**config.mk**
```make
export PLATFORM = ihp-sg13g2
export DESIGN_NAME = multi_sum_sequencer
export DESIGN_NICKNAME = d
export VERILOG_FILES = /design/src/rtl/multi_sum_sequencer_pkg.sv /design/src/rtl/multi_sum_sequencer_adder.sv /design/src/rtl/multi_sum_sequencer.sv
export SDC_FILE = /design/constraint.sdc
export NUM_CORES = 1
export LEC_CHECK = 0
export BUFFER_PORTS_ARGS = -buffer_cell sg13g2_buf_4
export CORE_MARGIN = 24
export CORE_UTILIZATION = 40
export CTS_CLUSTER_SIZE = 8
export DETAILED_ROUTE_END_ITERATION = 8
export PLACE_DENSITY = 0.67
export SYNTH_ARGS = -nofsm -noshare
export SYNTH_HDL_FRONTEND = slang
export SYNTH_SLANG_ARGS = --single-unit
```
**constraint.sdc**
```tcl
create_clock -name clk -period 2.1 [get_ports clk]
set_input_delay 0.42 -clock clk [delete_from_list [all_inputs] [get_ports clk]]
set_output_delay 0.42 -clock clk [all_outputs]
set_load 0.05 [all_outputs]
```
**src/rtl/multi_sum_sequencer_pkg.sv**
```systemverilog
// Shared state encoding and sizing helpers for the chunked summing sequencer.
// Latency: n/a (types and constant functions only).
// Backpressure: n/a.
package multi_sum_sequencer_pkg;

  typedef enum logic [1:0] {
    IDLE  = 2'd0,
    ACCUM = 2'd1,
    DONE  = 2'd2
  } state_t;

  // Integer ceiling division, used to count chunks including a partial last one.
  function automatic int ceil_div(input int num, input int den);
    return (num + den - 1) / den;
  endfunction

  // Ceiling log2; returns 0 for inputs of 0 or 1.
  function automatic int log2_ceil(input int val);
    int res;
    res = 0;
    while ((1 << res) < val) res++;
    return res;
  endfunction

endpackage

```
**src/rtl/multi_sum_sequencer_adder.sv**
```systemverilog
// Combinational adder of VALUE_COUNT unsigned values, zero-extended to SUM_WIDTH.
// Latency: 0 cycles (pure combinational).
// Backpressure: none; the result follows the inputs.
module multi_sum #(
  parameter int VALUE_WIDTH = 8,
  parameter int VALUE_COUNT = 2,
  parameter int SUM_WIDTH   = 12
) (
  input  logic [VALUE_WIDTH*VALUE_COUNT-1:0] values,
  output logic [SUM_WIDTH-1:0]               sum
);

  // Sum every value in the chunk; the result wraps modulo 2^SUM_WIDTH.
  always_comb begin
    sum = '0;
    for (int k = 0; k < VALUE_COUNT; k++) begin
      sum = sum + SUM_WIDTH'(values[k*VALUE_WIDTH +: VALUE_WIDTH]);
    end
  end

endmodule

```
**src/rtl/multi_sum_sequencer.sv**
```systemverilog
// Sums a TOTAL_COUNT-value vector CHUNK_COUNT values per cycle and presents the total.
// Latency: out_valid rises NUM_CHUNKS cycles after the accepting edge.
// Backpressure: holds the result in DONE until out_ready; in_ready only in IDLE.
module multi_sum_sequencer
  import multi_sum_sequencer_pkg::*;
#(
  parameter int VALUE_WIDTH = 8,
  parameter int TOTAL_COUNT = 8,
  parameter int CHUNK_COUNT = 2,
  parameter int SUM_WIDTH   = 12
) (
  input  logic                               clk,
  input  logic                               rst_n,
  input  logic                               in_valid,
  output logic                               in_ready,
  input  logic [VALUE_WIDTH*TOTAL_COUNT-1:0] in_values,
  output logic                               out_valid,
  input  logic                               out_ready,
  output logic [SUM_WIDTH-1:0]               out_sum,
  output logic                               busy
);

  localparam int NUM_CHUNKS = ceil_div(TOTAL_COUNT, CHUNK_COUNT);
  localparam int IDX_W      = (log2_ceil(NUM_CHUNKS) > 1) ? log2_ceil(NUM_CHUNKS) : 1;
  localparam int CHUNK_W    = VALUE_WIDTH * CHUNK_COUNT;
  localparam int PAD_W      = CHUNK_W * NUM_CHUNKS;
  localparam logic [IDX_W-1:0] LAST_IDX = IDX_W'(NUM_CHUNKS - 1);

  state_t                            state;
  state_t                            state_next;
  logic [VALUE_WIDTH*TOTAL_COUNT-1:0] values_reg;
  logic [PAD_W-1:0]                  values_pad;
  logic [CHUNK_W-1:0]                chunk_values;
  logic [SUM_WIDTH-1:0]              chunk_sum;
  logic [SUM_WIDTH-1:0]              acc;
  logic [IDX_W-1:0]                  idx;
  logic                              load;
  logic                              add;

  // Zero-extension fills the unused slots of a partial last chunk with zeros.
  assign values_pad = PAD_W'(values_reg);

  // Select the chunk addressed by the current index from the registered copy.
  always_comb begin
    chunk_values = values_pad[int'(idx)*CHUNK_W +: CHUNK_W];
  end

  multi_sum #(
    .VALUE_WIDTH (VALUE_WIDTH),
    .VALUE_COUNT (CHUNK_COUNT),
    .SUM_WIDTH   (SUM_WIDTH)
  ) u_multi_sum (
    .values (chunk_values),
    .sum    (chunk_sum)
  );

  // State register; reset discards any in-flight work.
  always_ff @(posedge clk) begin
    if (!rst_n) state <= IDLE;
    else        state <= state_next;
  end

  // Next-state and control decode; handshake outputs depend on state only.
  always_comb begin
    state_next = state;
    load       = 1'b0;
    add        = 1'b0;
    in_ready   = 1'b0;
    out_valid  = 1'b0;
    busy       = 1'b1;
    unique case (state)
      IDLE: begin
        in_ready = 1'b1;
        busy     = 1'b0;
        if (in_valid) begin
          load       = 1'b1;
          state_next = ACCUM;
        end
      end
      ACCUM: begin
        add = 1'b1;
        if (idx == LAST_IDX) state_next = DONE;
      end
      DONE: begin
        out_valid = 1'b1;
        if (out_ready) state_next = IDLE;
      end
      default: state_next = IDLE;
    endcase
  end

  // Capture the vector on accept, then accumulate one chunk per ACCUM cycle.
  always_ff @(posedge clk) begin
    if (!rst_n) begin
      values_reg <= '0;
      acc        <= '0;
      idx        <= '0;
    end else if (load) begin
      values_reg <= in_values;
      acc        <= '0;
      idx        <= '0;
    end else if (add) begin
      acc <= acc + chunk_sum;
      idx <= idx + IDX_W'(1);
    end
  end

  assign out_sum = acc;

endmodule

```
## After elaboration in Yosys (flattened, before gate mapping)

Index checks and enable logic that the tools add are counted.

| operators by class | value |
|---|---|
| $add $sub $neg | 3 |
| equality and inequality tests | 6 |
| shift operators | 1 |
| mux-type cells | 10 |
| bitwise logic cells | 1 |
| reduce and logical (&&, ||, !) cells | 3 |

Operators with widths:

| operator | count |
|---|---|
| $shiftx 64x7->16 | 1 |
| $add 12x12->12 | 1 |
| $add 8x8->9 | 1 |
| $mux 1 | 6 |
| $mux 2 | 3 |
| $ne 2x2->1 const B | 3 |
| $pmux 2 s3 | 1 |
| $eq 2x2->1 const B | 2 |
| $reduce_and 3->1 | 1 |
| $add 2x1->2 const B | 1 |
| $eq 2x1->1 const B | 1 |
| $logic_not 2->1 | 1 |
| $reduce_or 2->1 | 1 |
| $not 1->1 | 1 |

| storage, ports and cells | value |
|---|---|
| flip-flop bits (word level) | 80 |
| input bits | 68 |
| output and inout port bits | 15 |
| logic and storage cells | 28 |

## Depth between registers and ports, before layout

Gate-level depths: netlist of the first run.

| depth | value |
|---|---|
| depth in word-level cells | 3 |
| gate-level depth with buffers | 17 |
| gate-level depth less buffers | 12 |

## Modules after synthesis

A second synthesis of the first run with hierarchy kept.

| second synthesis, totals | value |
|---|---|
| cell total of the unflattened synthesis | 529 |
| area total of the unflattened synthesis | 8,489.4 um^2 |

Modules (own cells, without submodules):

| module | instances | cells each | area an instance (um^2) | sequential area each (um^2) |
|---|---|---|---|---|
| multi_sum_sequencer | 1 | 460 | 7,783.7 | 3,919.1 |
| multi_sum | 1 | 69 | 705.7 | 0.0 |

## Worst setup path after synthesis of the first run

No wires, ideal clock.

| timing path | value |
|---|---|
| kind | reg-to-reg |
| from | register idx[0] |
| to | register acc[11], in the netlist out_sum[11] |
| library setup time | 0.122 ns |
| arrival time | 2.136 ns |
| required time | 1.978 ns |
| path slack | -0.158 ns |
| cell stages (with the launch flop) | 17 |
| buffers on the path | 4 |
| clock period less this slack | 2.258 ns |
| path through | dfrbpq_1 > buf_16 > mux4_1 > a22oi_1 > o21ai_1 > buf_4 > and4_1 > nor4_1 > or2_1 > buf_4 > and3_1 > o21ai_1 > nand3_1 > buf_4 > nand4_1 > o21ai_1 > mux2_1 |

| on the way | value |
|---|---|
| cells in the longest elaborated chain, start to end | 3 |

Ends and longest elaborated chain:

| what | RTL line | text |
|---|---|---|
| from (decl) | multi_sum_sequencer.sv:36 | `logic [IDX_W-1:0] idx;` |
| from (signal assigned) | multi_sum_sequencer.sv:104 | `idx <= idx + IDX_W'(1);` |
| $shiftx 64x7->16 | multi_sum_sequencer.sv:45 | `chunk_values = values_pad[int'(idx)*CHUNK_W +: CHUNK_W];` |
| $add 8x8->9 | multi_sum_sequencer_adder.sv:17 | `sum = sum + SUM_WIDTH'(values[k*VALUE_WIDTH +: VALUE_WIDTH]);` |
| $add 12x12->12 | multi_sum_sequencer.sv:103 | `acc <= acc + chunk_sum;` |
| to (signal assigned) | multi_sum_sequencer.sv:103 |  |
| to (decl) | multi_sum_sequencer.sv:35 | `logic [SUM_WIDTH-1:0] acc;` |

Every way passes these cells.
A chain may end at the register's enable or synchronous reset.

## Worst setup path after layout of the first run

Ends and elaborated chain as after synthesis.

==> results.tsv, run 1 <==
stage	metric	value	unit
placed_design	detailed_place_hpwl	15200	um
critical_path	crit_path_max_fanout	7	
sta	timing.final.setup_violations	7	
drt	detail_route.drc_violations	0	
synth	synthesis.area	8590	sq um
synth	number_of_standard_cells_after_synthesis	522	
sta	drv_fanout	1	
sta	slew_headroom	89.4	%
sta	rsz0062_at_grt	yes	
hold_path	min_path_type	register to register	
drt	dr_wl_metal3	7780	um
clock_tree	clock_latency	300	ps
status	run_status	finished with violations	
clock_tree	cts_root_buffer	sg13g2_buf_8	
global_route	initial_antenna_violation_count	0	
power	comb_power_share	11.8	%
clock_tree	tritoncts.num_buffers	17	
placed_design	gp_congestion	0.508	
synth	top_cells_by_area_in_the_synthesized_netlist	sg13g2_dfrbpq_1, sg13g2_a21oi_1, sg13g2_nand3_1	
finish	num-nets-final	860	
clock_tree	ctsLongestPathBuffers	2	
synth	ys_types	35	
floorplanning	boundaryPins	83	
drt	drt_iter0_markers	263	
critical_path	data_required_time_at_the_worst_endpoint	2280	ps
critical_path	critPathArrivalTime	2530	ps
critical_path	worstSetupEndpoint	out_sum[11]	
run	max_cap_viol_count	0	
drt	routed_wirelength	18500	um
power	internal-power	3.64	mW
global_route	via_count_of_the_first_global_routing_pass	4362	
power	power.net_switching	810	uW
synth	part_of_the_yosys_area_used_for_sequential_elements	45.6	%
finish	layout.cells.most_common_list	sg13g2_buf_1, sg13g2_buf_4, sg13g2_tiehi, sg13g2_nand2_1, sg13g2_dfrbpq_1	
placed_design	pre_cts_ws	-255	ps
drt	routedWlPerCell	23.0	um
finish	area_delta_synth_final	38.0	%
status	failing_checks	fanout limit, setup timing	
sta	post_route_minimum_period	2350	ps
power	power.share.switching	18.2	%
finish	layout.cells.most_common	sg13g2_buf_1	
critical_path	r2r_slack	-250	ps
drt	route.metal4.wl	348	um
critical_path	setup.worst_path.start_class	register	
floorplanning	floorplan.core_area	21000	sq um
sta	max_clock_freq	0.425	GHz
critical_path	critical_setup_path_class	register to register	
global_route	grt_use_total	6.60	%
floorplanning	die-height	195	um
synth	ys_dominant_reg_cell	sg13g2_dfrbpq_1	
floorplanning	fp.dieArea	37800	sq um
floorplanning	chipWidth	195	um
sta	hold_violation_count_in_the_final_report	0	
drt	dr_total_vias	4308	
drt	detail-route-antenna-nets	0	
floorplanning	initial_core_util	40.8	%
sta	finalWorstSetupSlack	-250	ps
drt	detail_route.vias_per_cell	5.35	
power	worst_vdd_drop	8.45	mV
finish	drive_gt1_share	16.1	%
synth	syn-mean-instance-area	16.5	sq um
placed_design	number_of_i_o_port_buffers	82	
power	power.leakage	648	nW
critical_path	critical_path.reg2reg.startpoint	idx[0]	
global_route	grt_pass1_wl	28900	um
finish	antenna_cells	0	
global_route	grt_max_degree	17	
power	total_power	4.45	mW
power	power_density_relative_to_cell_area	376	nW/um^2
drt	detail_route.wirelength.metal2	10400	um
synth	yosys_register_bits	80	
clock_tree	cts_htree_levels	4	
clock_tree	postCtsHoldBufs	0	
drt	dr.pass1.iters	4	
critical_path	cp-startpoint	idx[0]	
power	sequential_power_share	49.3	%
synth	synthesis.yosys.warnings	1	
clock_tree	worst_setup_hold_path_clk_slew	30	ps
sta	clock_skew	9.46	ps
critical_path	end_of_the_worst_register_to_register_path	out_sum[11]	
sta	crit_share_post_route	112	%
critical_path	kind_of_capture_point_of_the_worst_setup_path	register	
clock_tree	cts.sinks	80	
floorplanning	rows	38	
floorplanning	taps	0	
clock_tree	cts_tree	built	
global_route	grt-ovfl-total	0	
synth	synth.largest_area_cell	sg13g2_dfrbpq_1	
sta	worst_pin_slew	266	ps
sta	final_max_slew_viol_count	0	
critical_path	r2r.worst_path.cells	17	
synth	area_share_of_the_leading_cell_type_in_the_synthesized_netlist	45.6	%
power	p_clk_share	38.9	%
-- power groups by stage --
stage,Sequential (mW),Clock [mW],Combinational (mW)
CTS,2.20,1.77,0.512
detailed placement,2.21,0,0.499
global placement,2.21,0,0.488
finish,2.20,1.73,0.524
floorplan,2.21,0,0.322
global route,2.20,1.83,0.578
-- registers in the layout (all words and copies together), names as in the netlist --
signal,cells
state,2
values_pad,64
out_sum,12
idx,2
-- per-layer routing --
metal	global-route usage [%]	vias up	share of wire, %
Metal5	0	-	0
Metal4	0	0	1.9
Metal3	10.1	65	42
Metal2	17.1	1848	56
Metal1	-	2395	-
-- repair_timing --
item / in CTS / in global routing
resized for setup: 8 / 8
setup endpoints to repair: 6 / 8
pin swaps: 8 / 13
endpoints found under the hold margin: 0 / 0
setup buffers: 8 / 13
-- through the flow --
step | hold WS, ps | cells | util, % | cell area [sq um] | setup TNS, ps
floorplan | 277 | 601 | - | 9190 | -122
global placement | 286 | 755 | 51.2 | 10800 | -597
detailed placement | 291 | 755 | 51.2 | 10800 | -1130
CTS | 280 | 795 | 55.8 | 11700 | -1050
global route | 276 | 805 | 56.4 | 11900 | -2350
finish | 299 | 805 | 56.4 | 11900 | -1330
-- worst min-delay path by stage --
stage              startpoint  slack, ps        endpoint  depth (start not counted)
3_5_place_dp   values_pad[61]        290  values_pad[61]                          2
2_1_floorplan  values_pad[16]        280  values_pad[16]                          2
4_1_cts         in_values[13]        280  values_pad[13]                          3
3_3_place_gp   values_pad[54]        290  values_pad[54]                          2
6_report       values_pad[61]        300  values_pad[61]                          2
5_1_grt          in_values[7]        280   values_pad[7]                          3
-- synthesized netlist by cell type (all sizes together), types with 2 or more instances --
| cell | count |
|---|---|
| a221oi | 4 |
| buf | 46 |
| xor2 | 10 |
| nand2b | 5 |
| o21ai | 18 |
| a21oi | 77 |
| mux2 | 3 |
| a21o | 5 |
| nor4 | 2 |
| and2 | 10 |
| nand2 | 80 |
| dfrbpq | 80 |
| and4 | 2 |
| inv | 7 |
| and3 | 10 |
| or3 | 4 |
| nand4 | 6 |
| a22oi | 4 |
| xnor2 | 15 |
| nor3 | 5 |
| nand3b | 5 |
| nor2b | 3 |
| mux4 | 16 |
| nand3 | 71 |
| or2 | 7 |
| nor2 | 25 |
-- final cells by class --
cell class              instances  area (sq um)
fillers                      1177          9180
multi-input cells             388          4150
flip-flops and latches         80          3920
repair buffers                218          2310
clock buffers                  32           858
tie cells                      80           581
inverters                       7          38.1
-- critical path, stage by stage (launching register included) --
cell	delay, ps
sg13g2_dfrbpq_2	260
sg13g2_buf_1	120
sg13g2_mux4_1	260
sg13g2_or2_1	160
sg13g2_buf_1	80
sg13g2_and2_1	90
sg13g2_a21o_1	120
sg13g2_a221oi_1	130
sg13g2_buf_2	120
sg13g2_nand3_1	100
sg13g2_nand4_1	80
sg13g2_buf_2	90
sg13g2_o21ai_1	60
sg13g2_nand3_1	60
sg13g2_buf_2	110
sg13g2_nor2_2	40
sg13g2_o21ai_1	150
sg13g2_mux2_1	190
-- cells by family after synthesis --
kind of cell	share of synthesized area (%)
DFF	45.6
buffers and inverters	6.38
xor gates and xnor gates	4.22
AOI/OAI and AO/OA	12.0
and+or+nand+nor	23.9
other	0.0845
muxes	7.73
Note: power is estimated with default switching activity, not from simulation.
==> inputs of run 2 (changes only) <==
--- a/config.mk
+++ b/config.mk
@@ -10,7 +10,8 @@
 export CORE_UTILIZATION = 40
 export CTS_CLUSTER_SIZE = 8
 export DETAILED_ROUTE_END_ITERATION = 8
-export PLACE_DENSITY = 0.67
+export GPL_TIMING_DRIVEN = 0
+export PLACE_DENSITY_LB_ADDON = 0.1
 export SYNTH_ARGS = -nofsm -noshare
 export SYNTH_HDL_FRONTEND = slang
 export SYNTH_SLANG_ARGS = --single-unit
==> run 2 against run 1 <==
The flow still finishes with violations (fanout limit, setup timing). Sequential cell count unchanged. Via count is 5.3% higher. Utilization up 0.75 points. Final area is 1.3% higher. Hold slack got worse by 3.8 ps. Global-route usage up 0.79 points. Clock skew shrank 4.6 ps. Fmax fell by 3.9%.
==> results.tsv, run 2 (synthesis results as in run 1) <==
stage	metric	value	unit	change
drt	routedWlPerCell	26.0	um	+13%
critical_path	data_required_time_at_the_worst_endpoint	2270	ps	about the same
critical_path	critPathArrivalTime	2610	ps	+80 ps
power	total_power	4.49	mW	+0.84%
floorplanning	floorplan.core_area	21000	sq um	unchanged
status	run_status	finished with violations		
sta	rsz0062_at_grt	yes		
floorplanning	rows	38		unchanged
finish	num-nets-final	860		unchanged
floorplanning	fp.dieArea	37800	sq um	unchanged
sta	max_clock_freq	0.409	GHz	-3.9%
sta	hold_ws	295	ps	-3.84 ps
sta	timing.final.setup_violations	7		unchanged
drt	drt_iter0_markers	261		-0.76%
finish	final_cell_area	12000	sq um	+1.3%
placed_design	detailed_place_hpwl	16200	um	+6.7%
placed_design	dpl_cell_area	10600	sq um	-1.3%
clock_tree	cts.sinks	80		unchanged
finish	layout.cells.most_common	sg13g2_buf_1		
status	failing_checks	fanout limit, setup timing		
placed_design	number_of_i_o_port_buffers	81		-1.2%
hold_path	min_path_type	primary input to register		
sta	slew_headroom	88.4	%	-1.0 points
clock_tree	cts_tree	built		
power	worst_vdd_drop	2.55	mV	-70%
critical_path	critical_setup_path_class	register to register		
global_route	grt_max_degree	17		unchanged
clock_tree	cts_root_buffer	sg13g2_buf_8		
sta	drv_fanout	1		unchanged
drt	routed_wirelength	20900	um	+13%
clock_tree	ctsLongestPathBuffers	2		unchanged
floorplanning	boundaryPins	83		unchanged
clock_tree	tritoncts.num_buffers	17		unchanged
sta	setup_tns	-1770	ps	-439 ps
sta	worst_pin_slew	291	ps	+25.1 ps
drt	detail_route.drc_violations	0		unchanged
power	power_density_relative_to_cell_area	374	nW/um^2	-0.48%
clock_tree	worst_setup_hold_path_clk_slew	30	ps	about the same
global_route	grt-ovfl-total	0		unchanged
drt	dr.pass1.iters	4		unchanged
placed_design	cell_total_after_placement	717		-5.0%
global_route	via_count_of_the_first_global_routing_pass	4557		+4.5%
finish	filler_free_cell_count_of_the_finished_design	805		unchanged
finish	area_delta_synth_final	39.8	%	
placed_design	gp_congestion	0.495		-2.7%
finish	drive_gt1_share	17.9	%	+1.7 points
critical_path	kind_of_capture_point_of_the_worst_setup_path	register		
sta	hold_violation_count_in_the_final_report	0		unchanged
floorplanning	chipWidth	195	um	unchanged
clock_tree	clock_latency	300	ps	about the same
finish	layout.cells.most_common_list	sg13g2_buf_1, sg13g2_buf_4, sg13g2_tiehi, sg13g2_dfrbpq_1, sg13g2_nand2_1		
global_route	initial_antenna_violation_count	0		unchanged
finish	largest_register_ff_count	64		unchanged
clock_tree	cts_htree_levels	4		unchanged
sta	final_max_slew_viol_count	0		unchanged
finish	finalCoreUtilization	57.1	%	+0.75 points
floorplanning	initial_core_util	40.8	%	unchanged
finish	antenna_cells	0		unchanged
power	power.leakage	643	nW	-0.71%
critical_path	crit_path_max_fanout	8		+1
global_route	grt_use_total	7.39	%	+0.79 points
sta	post_route_minimum_period	2450	ps	+94.7 ps
floorplanning	die-height	195	um	unchanged
sta	crit_share_post_route	116	%	+4.5 points
drt	detail_route.vias_per_cell	5.63		+5.3%
placed_design	pre_cts_ws	-1130	ps	-879 ps
drt	detail-route-antenna-nets	0		unchanged
critical_path	setup.worst_path.start_class	register		
sta	clock_skew	4.90	ps	-4.56 ps
sta	finalWorstSetupSlack	-345	ps	-94.7 ps
floorplanning	taps	0		unchanged
run	max_cap_viol_count	0		unchanged
global_route	grt_pass1_wl	31800	um	+9.8%
drt	dr_total_vias	4536		+5.3%
run 2: cell types whose count changed in the layout (fill, tap and decap cells not counted), moves of 2 or more:
cell	before	now
sg13g2_buf_1	132	124
sg13g2_buf_4	82	88
sg13g2_buf_8	5	8
sg13g2_nor3_1	5	2
sg13g2_nor3_2	0	3
sg13g2_buf_2	14	12
run 2: per-layer routing:
layer | track usage, % | routed length, um
Metal2 | 19.5 | 11700
Metal3 | 11.0 | 8520
Metal4 | 0 | 644
Metal5 | 0 | 0
run 2: power by group:
group | switching, mW | internal (mW)
combinational | 0.281 | 0.276
sequential | 0.0333 | 2.16
clock | 0.522 | 1.22
total | 0.836 | 3.65
run 2: area by class of cell:
class                           instances  area, sq um
Fill cell                            1144         9020
Multi-Input combinational cell        388         4180
Sequential cell                        80         3920
Timing Repair Buffer                  176         1980
Clock buffer                           32          858
Tie cell                               80          581
Buffer                                 42          454
Inverter                                7         39.9
run 2: path summary, 6_finish.rpt:
check                start              to  slack [ps]  cells past startpoint
min reg2reg  values_pad[6]   values_pad[6]         300                      2
max reg2reg         idx[0]      out_sum[7]        -350                     19
max                 idx[0]      out_sum[7]        -350                     19
min          in_values[60]  values_pad[60]         300                      3
run 2: worst max-delay path: stages, from the launching register on:
cell             delay [ps]
sg13g2_dfrbpq_2         230
sg13g2_buf_16           110
sg13g2_mux4_1           270
sg13g2_buf_2            110
sg13g2_nor2_2            60
sg13g2_buf_2             90
sg13g2_nand3b_1         100
sg13g2_and3_1           140
sg13g2_a221oi_1          50
sg13g2_buf_4            110
sg13g2_o21ai_1          120
sg13g2_nand4_1          180
sg13g2_buf_1            110
sg13g2_buf_2             90
sg13g2_buf_1             70
sg13g2_a21o_1           110
sg13g2_o21ai_1           60
sg13g2_xor2_1           110
sg13g2_or4_1            170
sg13g2_o21ai_1           40
run 2: timing repair:
action / CTS / global route
pin swaps: 31 / 15
hold buffers: 0 / 0
setup endpoints to repair: 9 / 8
setup buffers: 41 / 21
gates resized for setup: 24 / 8
